--- src/rtl/pc_call_stack.sv ---
`default_nettype none
// ============================================================================
// Module   : pc_call_stack
// Brief    : Parametrised program counter with an integrated return-address
//            stack. Supports stall, ret, call, load and inc, resolved in that
//            priority order on every rising clock edge.
//            Optional macro PC_STACK_ERR_EN builds the sticky overflow and
//            underflow flags; without it both flags are tied low.
// Revision : 1.0 - initial release
// ============================================================================
module pc_call_stack #(
    parameter int               WIDTH        = 16,
    parameter int               DEPTH        = 8,
    parameter logic [WIDTH-1:0] RESET_VECTOR = '0,
    parameter int               INC_STEP     = 1
) (
    input  logic                     clk,
    input  logic                     reset_n,
    input  logic [WIDTH-1:0]         in,
    input  logic                     load,
    input  logic                     inc,
    input  logic                     stall,
    input  logic                     call,
    input  logic                     ret,
    output logic [WIDTH-1:0]         out,
    output logic [$clog2(DEPTH):0]   depth_cnt,
    output logic                     stack_full,
    output logic                     stack_empty,
    output logic                     stack_ovf,
    output logic                     stack_unf
);

    localparam int                 c_IDX_W = $clog2(DEPTH);
    localparam int                 c_CNT_W = c_IDX_W + 1;
    localparam logic [WIDTH-1:0]   c_STEP  = WIDTH'(INC_STEP);
    localparam logic [c_CNT_W-1:0] c_DEPTH = c_CNT_W'(DEPTH);
    localparam logic [c_CNT_W-1:0] c_ONE   = c_CNT_W'(1);

    logic [WIDTH-1:0]   r_pc;
    logic [c_CNT_W-1:0] r_cnt;
    logic [WIDTH-1:0]   r_stack [DEPTH];

    logic [WIDTH-1:0]   w_pc_nxt;
    logic [c_CNT_W-1:0] w_cnt_nxt;
    logic               w_push;
    logic               w_full;
    logic               w_empty;
    logic [WIDTH-1:0]   w_pc_step;
    logic [c_IDX_W-1:0] w_wr_idx;
    logic [c_IDX_W-1:0] w_top_idx;

    assign w_full    = (r_cnt == c_DEPTH);
    assign w_empty   = (r_cnt == '0);
    assign w_pc_step = r_pc + c_STEP;
    // Low index bits suffice: writes only happen when not full, and the top
    // index wraps correctly from DEPTH (all-zero low bits) to DEPTH-1.
    assign w_wr_idx  = r_cnt[c_IDX_W-1:0];
    assign w_top_idx = r_cnt[c_IDX_W-1:0] - c_IDX_W'(1);

    // Next PC / depth selection with stall > ret > call > load > inc priority.
    always_comb begin
        w_pc_nxt  = r_pc;
        w_cnt_nxt = r_cnt;
        w_push    = 1'b0;
        if (stall) begin
            w_pc_nxt = r_pc;
        end else if (ret) begin
            if (!w_empty) begin
                w_pc_nxt  = r_stack[w_top_idx];
                w_cnt_nxt = r_cnt - c_ONE;
            end
        end else if (call) begin
            // The jump is taken even when the push has to be dropped.
            w_pc_nxt = in;
            if (!w_full) begin
                w_push    = 1'b1;
                w_cnt_nxt = r_cnt + c_ONE;
            end
        end else if (load) begin
            w_pc_nxt = in;
        end else if (inc) begin
            w_pc_nxt = w_pc_step;
        end
    end

    // PC and depth counter registers.
    always_ff @(posedge clk or negedge reset_n) begin
        if (!reset_n) begin
            r_pc  <= RESET_VECTOR;
            r_cnt <= '0;
        end else begin
            r_pc  <= w_pc_nxt;
            r_cnt <= w_cnt_nxt;
        end
    end

    // Return-address storage; contents are don't-care after reset.
    always_ff @(posedge clk) begin
        if (w_push) begin
            r_stack[w_wr_idx] <= w_pc_step;
        end
    end

`ifdef PC_STACK_ERR_EN
    logic r_ovf;
    logic r_unf;
    logic w_ovf_evt;
    logic w_unf_evt;

    assign w_ovf_evt = !stall && !ret && call && w_full;
    assign w_unf_evt = !stall && ret && w_empty;

    // Sticky error flags, cleared only by reset.
    always_ff @(posedge clk or negedge reset_n) begin
        if (!reset_n) begin
            r_ovf <= 1'b0;
            r_unf <= 1'b0;
        end else begin
            if (w_ovf_evt) r_ovf <= 1'b1;
            if (w_unf_evt) r_unf <= 1'b1;
        end
    end

    assign stack_ovf = r_ovf;
    assign stack_unf = r_unf;
`else
    assign stack_ovf = 1'b0;
    assign stack_unf = 1'b0;
`endif

    assign out         = r_pc;
    assign depth_cnt   = r_cnt;
    assign stack_full  = w_full;
    assign stack_empty = w_empty;

endmodule
`default_nettype wire

--- config.mk ---
export PLATFORM = asap7
export DESIGN_NAME = pc_call_stack
export DESIGN_NICKNAME = d
export VERILOG_FILES = /design/src/rtl/pc_call_stack.sv
export SDC_FILE = /design/constraint.sdc
export NUM_CORES = 1
export LEC_CHECK = 0
export BUFFER_PORTS_ARGS = -buffer_cell BUFx3_ASAP7_75t_R
export CORE_MARGIN = 1.2
export CORE_UTILIZATION = 45
export CORNER = TC
export DETAILED_ROUTE_END_ITERATION = 8
export GPL_TIMING_DRIVEN = 0
export PLACE_DENSITY_LB_ADDON = 0.08
export SYNTH_ARGS = -nofsm -noshare
export SYNTH_HDL_FRONTEND = slang
export SYNTH_SLANG_ARGS = --single-unit
--- constraint.sdc ---
# times in ps, capacitances in fF
create_clock -name clk -period 530 [get_ports clk]
set_input_delay 26.5 -clock clk [delete_from_list [all_inputs] [get_ports clk]]
set_output_delay 26.5 -clock clk [all_outputs]
set_load 1 [all_outputs]
## Word-level counts from Yosys, hierarchy flattened

Memories as Yosys holds them, arrays and structs flattened.
Cells that the tools add are included.
W data, S select, Z words.

- Bits in registers: 20
- Bits in latches: 0
- Memory bits (writable): 128
- ROM bits: 0
- Word-level logic and storage cells: 31
- Memories: 1

Memory list:

| name | depth | width | rd ports | clocked after Yosys merged registers in | write ports | RTL line | source |
|---|---|---|---|---|---|---|---|
| r_stack | 8 | 16 | 1 | 0 | 1 | 41 | `logic [WIDTH-1:0] r_stack [DEPTH];` |

- Add/subtract/negate cells: 4
- $mul: 0
- Divide/modulo/power cells: 0
- $lt $le $gt $ge: 0
- Equality and inequality tests: 3
- Shift-type cells: 0
- Mux-type cells: 15
- Bitwise gates (word level): 1
- Reduce and logical (&&, ||, !) cells: 5

Operators with widths:

| operator | count |
|---|---|
| $mux W16 | 5 |
| $add A16 B1 Y16 const B | 1 |
| $mux W4 | 4 |
| $mux W1 | 6 |
| $add A4 B1 Y4 const B | 1 |
| $eq A4 B4 Y1 const B | 1 |
| $logic_not A4 Y1 | 1 |
| $ne A2 B2 Y1 const B | 2 |
| $reduce_and A4 Y1 | 1 |
| $reduce_bool A4 Y1 | 1 |
| $sub A4 B1 Y4 const B | 1 |
| $reduce_and A3 Y1 | 1 |
| $sub A3 B1 Y3 const B | 1 |
| $reduce_bool A2 Y1 | 1 |
| $not A1 Y1 | 1 |

## Depth between registers and ports, before layout

Gate-level depths: netlist (run 1).

- Word-level depth: 7
- Depth in mapped cells: 8
- Gate-level depth less buffers: 5

## Worst setup path before layout (run 1)

OpenSTA, ideal clock, no wires.

- Kind: register to register
- From: reg r_cnt[0] (netlist: depth_cnt[0])
- To: reg r_pc[6] (netlist: out[6])
- Setup time: 28.2 ps
- Arrival: 272.0 ps
- Data required time: 501.8 ps
- Setup slack: 229.8 ps
- Stages on the path, launching flop included: 8
- Clock period less this slack: 300.2 ps
- Cells stage by stage: DFFASRHQNx1 > BUFx6f > AND4x1 > BUFx6f > AOI221x1 > AND2x2 > OA211x2 > AOI211x1

RTL lines:

| element | RTL line | source |
|---|---|---|
| start: declaration | 40 | `logic [c_CNT_W-1:0] r_cnt;` |
| start signal: assignment | 93 | `r_cnt <= w_cnt_nxt;` |
| $logic_not A4 Y1 | 53 | `assign w_empty = (r_cnt == '0);` |
| named net stack_empty | 28 | `output logic stack_empty,` |
| $ne A2 B2 Y1 (no source line) | n/a |  |
| $reduce_and A3 Y1 (no source line) | n/a |  |
| end signal: assignment | 92 | `r_pc <= w_pc_nxt;` |
| end: declaration | 39 | `logic [WIDTH-1:0] r_pc;` |

The timed path passes the listed nets, and every way through them passes these cells. The select of a mux whose other input is x is not followed.
A chain may end at the register's enable or synchronous reset.

## Worst setup path after layout (run 1)

- From: reg r_cnt[0] (netlist: depth_cnt[0])
- To: reg r_pc[6] (netlist: out[6])

- Cells in the longest elaborated chain, start to end: 4

Ends and longest elaborated chain:

| element | RTL line | source |
|---|---|---|
| $sub A3 B1 Y3 | 58 | `assign w_top_idx = r_cnt[c_IDX_W-1:0] - c_IDX_W'(1);` |
| $mem_v2 Z8 W16 | n/a |  |
| $mux W16 | 68 | `if (!w_empty) begin` |
| $mux W16 | 67 | `end else if (ret) begin` |

Parallel ways exist; a longest one is shown, timed or not. The select of a mux whose other input is x is not followed.

==> metrics.md, run 1 <==
| Metric | Value |
|---|---|
| Num CTS Buffers | `17` |
| Post-Syn Area per Cell | `0.1352 sq um` |
| Period utilization | `0.6511` |
| GR Overflow Total | `0` |
| Most frequent cell after synthesis | `NAND2x1` |
| Slew margin rel. | `0.5511` |
| Row Count | `57` |
| Layout Skew | `6.717 ps` |
| Initial core utilization | `0.4574` |
| Tmin final | `roughly 350 ps` |
| Cell leakage power | `between 100 and 150 nW` |
| Critical Path End Type | `register` |
| Post-CTS resize count | `0` |
| First-pass GRT wire length | `~4.1 mm` |
| Total vias in the final route | `7891` |
| Routed len/inst | `2.649 um` |
| Root Buffer | `BUFx4` |
| DRT antenna net count | `0` |
| WHS | `around 3.3 ps` |
| Netlist cell types | `38` |
| CP startpoint | `depth_cnt[0]` |
| Clock-pin slew on the worst setup and hold paths | `16 ps` |
| DR pass1 iterations | `4` |
| IO Count | `47` |
| Critical path data arrival time | `407 ps` |
| Total core area | `about 240 sq um` |
| M3 WL | `1.303 mm` |
| DRC Markers | `0` |
| Max-cap violations | `0` |
| Cell mode on critical path | `BUFx6f` |
| Yosys warns | `1` |
| Status | `finished, final reports clean` |
| Seq cells post-synth | `148` |
| Placed cell area | `between 100 and 150 sq um` |
| Design area | `124.1 sq um` |
| RSZ-0062 raised after global routing | `no` |
| Area grow syn2layout | `13.74%` |
| GRT Overall Usage | `0.1028` |
| Post-synth top area share | `0.3421` |
| Worst-Margin Slew | `~140 ps` |
| Share of layout cells above drive strength 1 | `0.4489` |
| Endpoints failing setup | `0` |
| Crit-path max cell delay | `69 ps` |
| Bufs and invs on worst path | `2` |
| Peak VDD IR | `0.004121 V` |
| Synth top cells by count | `149 x NAND2x1, 136 x OA21x2, 128 x DFFHQNx1` |
| Commonest register cell after synthesis | `DFFHQNx1` |
| Max Slew Vio Count | `0` |
| Overall Power | `0.001946 W` |
| Wire length on M2 | `1.172 mm` |
| Synth Instances | `807` |
| TNS Setup | `0 ps` |
| Sequential share of the synthesized area | `0.4116` |
| H-tree levels | `4` |
| Dpl hpwl | `2.042 mm` |
| Final WL | `2.739 mm` |
| Number of diodes | `0` |
| Crit path launch type | `register` |
| Largest area contributor in the netlist | `DFFHQNx1` |
| Worst hold-check path type | `in2reg` |
| PortBufs | `44` |
| Crit Reg-Reg Startpoint | `depth_cnt[0]` |
| Worst EP required | `592 ps` |
| Routability cong. | `0.5579` |
| Final Hold Fails | `0` |
| Die width | `17.97 um` |
| M4 WL | `235 um` |
| Asr flop ratio synth | `0.1351` |
| Synth top area cells | `DFFHQNx1 34%, OA21x2 13%, NAND2x1 12%` |
| CP Class | `reg2reg` |
| Vias in the first global route | `6968` |
| CP max-delay cell | `AOI221x1` |
| CTS sink count | `148` |
| Crit path max fanout | `10` |
| Hold Crit Start | `in[11]` |
| FILL cells | `1220` |
| Die area | `322.9 sq um` |
| Cell family with most CP delay | `compound AO/OA/AOI/OAI gates` |
| Synthesized area | `109.1 sq um` |
| Routed vias/inst | `7.632` |
| Initial DRC Count | `94` |
| Top routing layer in use | `M5` |
| Crit-path cells | `BUFx6f, AND4x1, BUFx6f, AOI221x1, AND2x2, OA211x2, AOI211x1` |
| Clock insertion delay at the later pin of the skew report | `~86 ps` |
| Fmax | `2.898 GHz` |
| Die height | `between 15 and 20 um` |
| R2R Setup Slk | `185 ps` |
| CTS tree | `done` |
| CTS Buffer Depth | `2` |
| Pwr Density | `15680 mW/mm^2` |
| Largest net degree at the start of global routing | `21` |
| Post-layout net count | `930` |
worst paths after layout:
check,to,cells past startpoint
max,out[6],7
max in group asynchronous,depth_cnt[0],5
min,out[11],5
min in group asynchronous,out[2],5
max reg2reg,out[6],7
min reg2reg,r_stack[4][9],2
flip-flops by register name, indices dropped and copies added (netlist names):
| register | cells |
|---|---|
| depth_cnt | 4 |
| out | 16 |
| r_stack | 128 |
worst register-to-register path, delay by kind of cell, from the launching register on:
kind / cells / stage delay [ps]
AND/OR/NAND/NOR: 2 / 89
flip-flops: 1 / 59
AO/OA/AOI/OAI: 3 / 131
buffers and inverters: 2 / 44
layer usage:
layer | vias to the layer above | track usage
M7 | - | 0
M6 | 0 | 0
M1 | 2968 | -
M5 | 0 | 0.01591
M3 | 440 | 0.2009
M4 | 31 | 0.02443
M2 | 4452 | 0.2594
placed cells by master (no fill, tap or decap), drive strengths merged, types with 3 or more instances in the layout:
| cell type | n |
|---|---|
| NAND2 | 149 |
| BUF | 142 |
| OA21 | 136 |
| DFFHQN | 128 |
| AO21 | 51 |
| AND2 | 49 |
| INV | 45 |
| OR3 | 25 |
| OA211 | 22 |
| DFFASRHQN | 20 |
| TIEHI | 20 |
| XNOR2 | 15 |
| OR4 | 14 |
| OA22 | 12 |
| AND3 | 10 |
| AO221 | 10 |
| AOI21 | 10 |
| OR2 | 9 |
| AOI211 | 7 |
| OA222 | 7 |
| NOR2 | 6 |
| OAI21 | 5 |
| OA31 | 4 |
| OR5 | 3 |
cells by family (layout without fill, tap and decap cells):
group | after synthesis | in the layout | share of synthesized area
AO/OA/AOI/OAI | 275 | 275 | 0.2856
XOR/XNOR | 16 | 16 | 0.02352
buffers and inverters | 96 | 189 | 0.05653
flip-flops | 148 | 148 | 0.4116
other | 2 | 22 | 0.0008018
AND/OR/NAND/NOR | 270 | 270 | 0.2220
per-stage QoR:
step	util	instances	setup slack [ps]
final	0.5203	1034	184.9
after global routing	0.5203	1034	173.4
after CTS	0.5200	1033	185.4
after detailed placement	0.4912	985	185.8
after global placement	0.4912	985	185.1
after floorplan	-	827	229.8
cell type report:
class	instances	area [sq um]	share of cell area
Sequential cell	148	44.91	0.3619
Inverter	36	1.575	0.01269
Buffer	60	4.593	0.03701
Tap cell	114	3.324	0.02679
Tie cell	22	0.9623	0.007755
Clock inverter	11	1.502	0.01210
Timing Repair Buffer	61	5.088	0.04101
Clock buffer	21	4.199	0.03384
Multi-Input combinational cell	561	57.94	0.4669
report_power, final:
group / switching, W / leakage [nW] / internal (W)
Combinational: 0.000424 / 62.9 / 0.000466
Clock: 0.000145 / 7.57 / 0.000176
Sequential: 0.000120 / 32.3 / 0.000615
Total: 0.000689 / 103 / 0.00126
what timing repair did:
| action | CTS | global route |
|---|---|---|
| setup buffers | 0 | 0 |
| endpoints found under the hold margin | 31 | 1 |
| endpoints found under the setup margin | 0 | 0 |
| hold buffers | 16 | 1 |
Note: power is estimated with default switching activity, not from simulation.
==> run 2, diff against run 1 <==
--- a/config.mk
+++ b/config.mk
@@ -5,6 +5,7 @@
 export SDC_FILE = /design/constraint.sdc
 export NUM_CORES = 1
 export LEC_CHECK = 0
+export ABC_AREA = 1
 export BUFFER_PORTS_ARGS = -buffer_cell BUFx3_ASAP7_75t_R
 export CORE_MARGIN = 1.2
 export CORE_UTILIZATION = 45
==> constraint.sdc (replaced) <==
# times in ps, capacitances in fF
create_clock -name clk -period 350 [get_ports clk]
set_input_delay 17.5 -clock clk [delete_from_list [all_inputs] [get_ports clk]]
set_output_delay 17.5 -clock clk [all_outputs]
set_load 1 [all_outputs]
==> run 2 against run 1 <==
Effect of this change:
- area after synthesis is 16% higher
- critical endpoint is now depth_cnt[2]
- critical path type is now reg2out
- power is 81% higher
- via count is 13% higher
- final cell count is 24% higher
- sequential cell count stayed put
- global-route usage is 0.061 points higher
- utilization is 0.81 points higher
- combinational power is 110% higher
- wire length is 12% higher
==> metrics.md, run 2 <==
| Metric | Value |
|---|---|
| Status | `finished, final reports clean` |
| CTS tree | `done` |
| Routed vias/inst | `6.958 (-8.8%)` |
| Die width | `19.20 um (+6.8%)` |
| Post-synth top area share | `0.2940 (-0.04813)` |
| CP Class | `reg2out` |
| Largest net degree at the start of global routing | `21 (unchanged)` |
| Peak VDD IR | `0.006171 V (+50%)` |
| Final Hold Fails | `0 (unchanged)` |
| GR Overflow Total | `0 (unchanged)` |
| IO Count | `47 (unchanged)` |
| Layout Skew | `5.618 ps (-1.099 ps)` |
| Worst EP required | `333 ps (-260 ps)` |
| Num CTS Buffers | `17 (unchanged)` |
| Final WL | `3.078 mm (+12%)` |
| Share of layout cells above drive strength 1 | `0.2545 (-0.1944)` |
| Yosys warns | `1 (unchanged)` |
| Max-cap violations | `0 (unchanged)` |
| Fmax | `3.007 GHz` |
| Worst-Margin Slew | `107.8 ps (-35.82 ps)` |
| DR pass1 iterations | `3 (-1)` |
| Routed len/inst | `2.403 um (-9.3%)` |
| Tmin final | `332.6 ps` |
| M4 WL | `209 um (-11%)` |
| Slew margin rel. | `0.6630 (+0.1119)` |
| CP max-delay cell | `DFFASRHQNx1` |
| Int Pwr | `0.001953 W (+55%)` |
| Die height | `19.20 um (+6.8%)` |
| Largest register FFs | `128 (unchanged)` |
| Wire length on M2 | `1.393 mm (+19%)` |
| Period utilization | `0.9503` |
| Crit path launch type | `register` |
| Pwr Density | `24160 mW/mm^2 (+54%)` |
| Cell family with most CP delay | `buffers and inverters` |
| Most frequent cells in the layout | `213 x NOR2x1, 129 x AOI21x1, 128 x DFFHQNx1` |
| First-pass GRT wire length | `4.646 mm (+13%)` |
| Switching power | `0.001567 W (+130%)` |
| PortBufs | `44 (unchanged)` |
| Asr flop ratio synth | `0.1351 (unchanged)` |
| Total core area | `275.7 sq um (+16%)` |
| RSZ-0062 raised after global routing | `no` |
| Total vias in the final route | `8913 (+13%)` |
| Most frequent cell after synthesis | `NOR2x1` |
| CTS Buffer Depth | `2 (unchanged)` |
| Number of diodes | `0 (unchanged)` |
| Synth top cells by count | `215 x NOR2x1, 129 x AOI21x1, 128 x DFFHQNx1` |
| Commonest register cell after synthesis | `DFFHQNx1` |
| Synth top area cells | `DFFHQNx1 29%, NOR2x1 15%, AOI21x1 12%` |
| GRT Overall Usage | `0.1034 (+0.0006133)` |
| CTS sink count | `148 (unchanged)` |
| Largest area contributor in the netlist | `DFFHQNx1` |
| Netlist cell types | `35 (-7.9%)` |
| M3 WL | `1.449 mm (+11%)` |
| Die area | `368.5 sq um (+14%)` |
| H-tree levels | `4 (unchanged)` |
| TNS Setup | `0 ps (unchanged)` |
| Root Buffer | `BUFx4` |
| Synth Instances | `1010 (+25%)` |
| Most common cell after layout, fill and taps aside | `NOR2x1` |
| Critical path data arrival time | `315 ps (-92 ps)` |
| Worst hold-check path type | `in2reg` |
| Seq cells post-synth | `148 (unchanged)` |
| Area grow syn2layout | `14.73%` |
| Critical Path End Type | `output port` |
| Post-Syn Area per Cell | `0.1257 sq um (-7.0%)` |
| Sequential share of the synthesized area | `0.3537 (-0.05790)` |
| Vias in the first global route | `7832 (+12%)` |
| Row Count | `61 (+7.0%)` |
| Cell leakage power | `111.6 nW (+8.5%)` |
| Cell mode on critical path | `BUFx6f` |
| Endpoints failing setup | `0 (unchanged)` |
| Clock network fraction of design power | `0.147 (-0.018)` |
| Synthesized area | `127.0 sq um (+16%)` |
| Post-layout net count | `1169 (+26%)` |
| DRC Markers | `0 (unchanged)` |
| Logic gate share of total power | `0.532 (+0.074)` |
| Routability cong. | `0.5683 (+1.9%)` |
| Crit-path max cell delay | `66 ps (-3 ps)` |
| Crit-path cells | `BUFx6f, INVx3, BUFx6f, BUFx4f, BUFx3` |
| Clock insertion delay at the later pin of the skew report | `86 ps (about the same)` |
| Top routing layer in use | `M5` |
| Initial core utilization | `0.4605 (+0.003074)` |
| Clock-pin slew on the worst setup and hold paths | `18 ps (+2 ps)` |
| Dpl hpwl | `2.369 mm (+16%)` |
| Max Slew Vio Count | `0 (unchanged)` |
| Top reg by flops | `r_stack` |
| Sw Share | `0.4452 (+0.09113)` |
| DRT antenna net count | `0 (unchanged)` |
| WHS | `3.434 ps (+0.1309 ps)` |
| Initial DRC Count | `137 (+46%)` |
| Seq pwr share | `0.320 (-0.058)` |
| Crit path max fanout | `10 (unchanged)` |
| Bufs and invs on worst path | `5 (+3)` |
==> run 2: metal layers <==
layer | vias to the layer above | track usage
M1 | 3487 | -
M2 | 5052 | 0.2672
M3 | 345 | 0.2003
M4 | 29 | 0.02260
M5 | 0 | 0.01428
M6 | 0 | 0
M7 | - | 0
==> run 2: kinds of logic after synthesis <==
group                     after synthesis  share of synthesized area
and+or+nand+nor                       334                     0.2520
AOI/OAI and AO/OA                     328                     0.2917
buffers and inverters                 188                    0.08934
DFF                                   148                     0.3537
xor gates and xnor gates               10                    0.01263
other                                   2                  0.0006890
==> run 2: what timing repair did <==
action	4_1_cts	5_1_grt
hold buffers	47	5
gates cloned	0	0
setup buffers	1	0
pin swaps	0	0
resized for setup	3	4
endpoints found under the setup margin	1	8
hold endpoints to repair	46	5
==> run 2: worst reg2reg max path: cells and delay by family (launching register included) <==
family,cells,stage delay [ps]
and+or+nand+nor,2,71
buffers and inverters,4,116
DFF,1,60
AOI/OAI and AO/OA,4,64
==> run 2: power by group through the flow <==
stage | clock network [W] | logic (W) | registers [W]
finish | 0.000518 | 0.00187 | 0.00113
global route | 0.000540 | 0.00197 | 0.00114
CTS | 0.000523 | 0.00187 | 0.00113
detailed placement | 0 | 0.00184 | 0.00115
global placement | 0 | 0.00183 | 0.00115
floorplan | 0 | 0.00154 | 0.00113
==> run 2: path summary, 6_finish.rpt <==
check,startpoint,to,slack (ps),depth (start not counted)
min in group asynchronous,reset_n,out[2],16,6
max in group asynchronous,reset_n,out[7],297,6
hold reg to reg,r_stack[4][3],r_stack[4][3],64,2
setup reg to reg,depth_cnt[0],out[15],20,10
setup / recovery,depth_cnt[2],depth_cnt[2],17,5
hold / removal,in[11],out[11],3,6
==> run 2: area by class of cell <==
| type | instances | area (sq um) |
|---|---|---|
| Buffer | 61 | 5.774 |
| Clock buffer | 20 | 4.359 |
| Clock inverter | 12 | 1.954 |
| Fill cell | 1512 | 130.0 |
| Inverter | 127 | 5.686 |
| Multi-Input combinational cell | 672 | 70.74 |
| Sequential cell | 148 | 44.91 |
| Tap cell | 122 | 3.558 |
| Tie cell | 22 | 0.9623 |
| Timing Repair Buffer | 97 | 7.727 |
==> run 2: through the flow <==
stage | setup WS, ps | instance area [sq um] | total power, W | std cells | util
final | 17.39 | 145.7 | 0.003520 | 1281 | 0.5283
after global routing | 6.118 | 145.7 | 0.003650 | 1281 | 0.5283
after CTS | 3.348 | 145.1 | 0.003524 | 1276 | 0.5264
after detailed placement | 13.83 | 135.2 | 0.002989 | 1196 | 0.4905
after global placement | 12.13 | 135.2 | 0.002981 | 1196 | 0.4905
after floorplan | 57.25 | 127.8 | 0.002669 | 1030 | -
==> run 3, diff against run 2 <==
--- a/config.mk
+++ b/config.mk
@@ -7,6 +7,7 @@
 export LEC_CHECK = 0
 export ABC_AREA = 1
 export BUFFER_PORTS_ARGS = -buffer_cell BUFx3_ASAP7_75t_R
+export CORE_ASPECT_RATIO = 1.5
 export CORE_MARGIN = 1.2
 export CORE_UTILIZATION = 45
 export CORNER = TC
==> constraint.sdc (replaced) <==
# times in ps, capacitances in fF
create_clock -name clk -period 270 [get_ports clk]
set_input_delay 13.5 -clock clk [delete_from_list [all_inputs] [get_ports clk]]
set_output_delay 13.5 -clock clk [all_outputs]
set_load 1 [all_outputs]
==> run 3 against run 2 <==
Effect of this change:
- the run now ends with negative setup slack unresolved
- largest power group unchanged
- combinational power up 58%
- largest cell class unchanged
- hold slack better by 1.5 ps
- clock skew up 0.51 ps
- critical path type is now reg2reg
- setup slack worse by 46 ps
==> metrics.md, run 3 (synthesis results as in run 2) <==
| Metric | Value |
|---|---|
| Status | `finished, violations left` |
| Failing checks | `negative setup slack` |
| Crit-path cells | `BUFx6f, INVx8, NOR2x2, AOI21x1, BUFx3, AND3x4, BUFx12f, NOR2x1, AO21x1` |
| Max Slew Vio Count | `0 (unchanged)` |
| CP startpoint | `depth_cnt[2]` |
| Layout Skew | `6.132 ps (+0.5141 ps)` |
| Peak VDD IR | `0.008776 V (+42%)` |
| H-tree levels | `4 (unchanged)` |
| Crit-path max cell delay | `74 ps (+8 ps)` |
| Dpl hpwl | `2.432 mm (+2.7%)` |
| Total vias in the final route | `9280 (+4.1%)` |
| Vias in the first global route | `8540 (+9.0%)` |
| Post-layout net count | `1259 (+7.7%)` |
| Routability cong. | `0.5777 (+1.7%)` |
| Routed len/inst | `2.466 um (+2.6%)` |
| Cell family with most CP delay | `buffers and inverters` |
| Worst setup margin | `-28.27 ps (-45.66 ps)` |
| Root Buffer | `BUFx4` |
| Critical Path Stages | `9 (+4)` |
| IO Count | `47 (unchanged)` |
| Post-Layout Cell Count | `1398 (+9.1%)` |
| CP Class | `reg2reg` |
| WHS | `4.956 ps (+1.522 ps)` |
| Max-cap violations | `0 (unchanged)` |
| Wire length on M2 | `1.232 mm (-12%)` |
| Die area | `370.2 sq um (+0.45%)` |
| Logic gate share of total power | `0.583 (+0.051)` |
| M3 WL | `1.965 mm (+36%)` |
| Crit Reg-Reg Startpoint | `depth_cnt[2]` |
| Worst-Margin Slew | `101.7 ps (-6.124 ps)` |
| Worst hold-check path type | `in2reg` |
| Cell leakage power | `144.5 nW (+29%)` |
| Crit path launch type | `register` |
| RSZ-0062 raised after global routing | `yes` |
| Area occupied by registers | `44.91 sq um (unchanged)` |
| CTS Buffer Depth | `2 (unchanged)` |
| Clock network fraction of design power | `0.128 (-0.019)` |
| Row Count | `75 (+23%)` |
| Worst R2R End | `r_stack[7][11]` |
| Most frequent cells in the layout | `173 x NOR2x1, 129 x AOI21x1, 128 x DFFHQNx1` |
| Critical path data arrival time | `378 ps (+63 ps)` |
| CTS tree | `done` |
| GRT Overall Usage | `0.1135 (+0.01006)` |
| Seq pwr share | `0.289 (-0.031)` |
| FILL cells | `1513 (+0.066%)` |
| Die height | `22.97 um (+20%)` |
| Post-layout util | `0.5919 (+0.06359)` |
| Placed cells | `1224 (+2.3%)` |
| Top reg by flops | `r_stack` |
| Initial core utilization | `0.4589 (-0.001578)` |
| CP Capture Point | `r_stack[7][11]` |
| Period utilization | `1.105` |
| GR Overflow Total | `0 (unchanged)` |
| First-pass GRT wire length | `5.062 mm (+9.0%)` |
| DRC Markers | `0 (unchanged)` |
| Critical Path End Type | `register` |
| Die width | `16.11 um (-16%)` |
| Worst R2R Path Depth | `9 (-1)` |
| Num CTS Buffers | `17 (unchanged)` |
| Int Pwr | `0.002876 W (+47%)` |
| DRT antenna net count | `0 (unchanged)` |
| Hold path cells | `6 (unchanged)` |
| Crit path max fanout | `7 (-3)` |
| Clock-pin slew on the worst setup and hold paths | `17 ps (-2 ps)` |
| Pwr Density | `30960 mW/mm^2 (+28%)` |
| Initial DRC Count | `97 (-29%)` |
| Clock insertion delay at the later pin of the skew report | `87 ps (about the same)` |
| Slew margin rel. | `0.6822 (+0.01914)` |
| Total core area | `276.7 sq um (+0.34%)` |
| Largest register FFs | `128 (unchanged)` |
| Endpoints failing setup | `145 (+145)` |
| R2R Setup Slk | `-28 ps (-48 ps)` |
| Bufs and invs on worst path | `4 (-1)` |
| Number of diodes | `0 (unchanged)` |
| PortBufs | `44 (unchanged)` |
| Largest net degree at the start of global routing | `21 (unchanged)` |
| Area grow syn2layout | `28.98%` |
| Switching power | `0.002194 W (+40%)` |
| DR pass1 iterations | `4 (+1)` |
| Final Hold Fails | `0 (unchanged)` |
| Share of layout cells above drive strength 1 | `0.3646 (+0.1101)` |
| Final WL | `3.448 mm (+12%)` |
| CP max-delay cell | `DFFASRHQNx1` |
| M4 WL | `186 um (-11%)` |
| Tmin final | `298.3 ps` |
| Routed vias/inst | `6.638 (-4.6%)` |
| Sw Share | `0.4327 (-0.01246)` |
| Worst EP required | `350 ps (+17 ps)` |
| CTS sink count | `148 (unchanged)` |
| Multi-input logic area | `74.88 sq um (+5.9%)` |
| Most common cell after layout, fill and taps aside | `NOR2x1` |
| Fmax | `roughly 3.4 GHz` |
## run 3: cell types whose count changed in the layout (fill, tap and decap cells not counted), moves of 7 or more
cell     change
NAND2x1     -20
NAND2x2     +20
NOR2x2      +40
BUFx3       +43
INVx1        -7
BUFx12f     +14
BUFx4f       +7
BUFx2       -18
BUFx6f      +49
NOR2x1      -40
## run 3: power groups by stage
stage | Clock (W) | Combinational (W) | Sequential, W
finish | 0.000647 | 0.00296 | 0.00147
global route | 0.000672 | 0.00308 | 0.00148
CTS | 0.000652 | 0.00276 | 0.00146
detailed placement | 0 | 0.00241 | 0.00149
global placement | 0 | 0.00240 | 0.00149
floorplan | 0 | 0.00203 | 0.00146
## run 3: worst min path at each step
stage	startpoint	end	slack (ps)
floorplan	reset_n	depth_cnt[0]	-8
global placement	reset_n	depth_cnt[3]	20
detailed placement	reset_n	depth_cnt[3]	20
CTS	in[0]	out[0]	1
global route	in[3]	out[3]	0.3
finish	in[0]	out[0]	5
## run 3: metrics by stage
step	worst slack [ps]	setup TNS, ps	area (sq um)	power, W
floorplan	-12.62	-760.1	129.6	0.003491
detailed placement	-53.83	-5676	137.8	0.003899
CTS	-27.08	-1887	157.9	0.004871
global route	-35.50	-3245	163.8	0.005231
global placement	-53.99	-5624	137.8	0.003889
finish	-28.27	-2205	163.8	0.005070
## run 3: worst reg2reg max path, delay by kind of cell, from the launching register on
kind                   cells  stage delay (ps)
AO/OA/AOI/OAI              2               48
buffers and inverters      4               97
flip-flops                 1               74
AND/OR/NAND/NOR            3               71
## run 3: repair_timing
| action | 4_1_cts | 5_1_grt |
|---|---|---|
| hold buffers | 49 | 2 |
| gates resized for setup | 129 | 78 |
| cloned | 16 | 2 |
| endpoints found under the setup margin | 152 | 153 |
| pin swaps | 46 | 53 |
| setup buffers | 52 | 26 |
| endpoints found under the hold margin | 40 | 2 |
## run 3: layer usage
layer  vias to the layer above  global-route usage  part of all wire
M7                           -                   0                 0
M6                           0                   0                 0
M5                           0             0.02456             0.018
M4                          40             0.01909             0.054
M3                         346              0.2688              0.57
M2                        5231              0.2299              0.36
M1                        3663                   -                 -
## run 3: cell type report
class / count / area share
clock buffers: 27 / 0.03098
inverters: 127 / 0.03704
plain buffers: 58 / 0.05226
tie cells: 22 / 0.005876
multi-input cells: 672 / 0.4573
repair buffers: 190 / 0.1136
clock inverters: 4 / 0.002048
flip-flops and latches: 148 / 0.2742
well taps: 150 / 0.02671
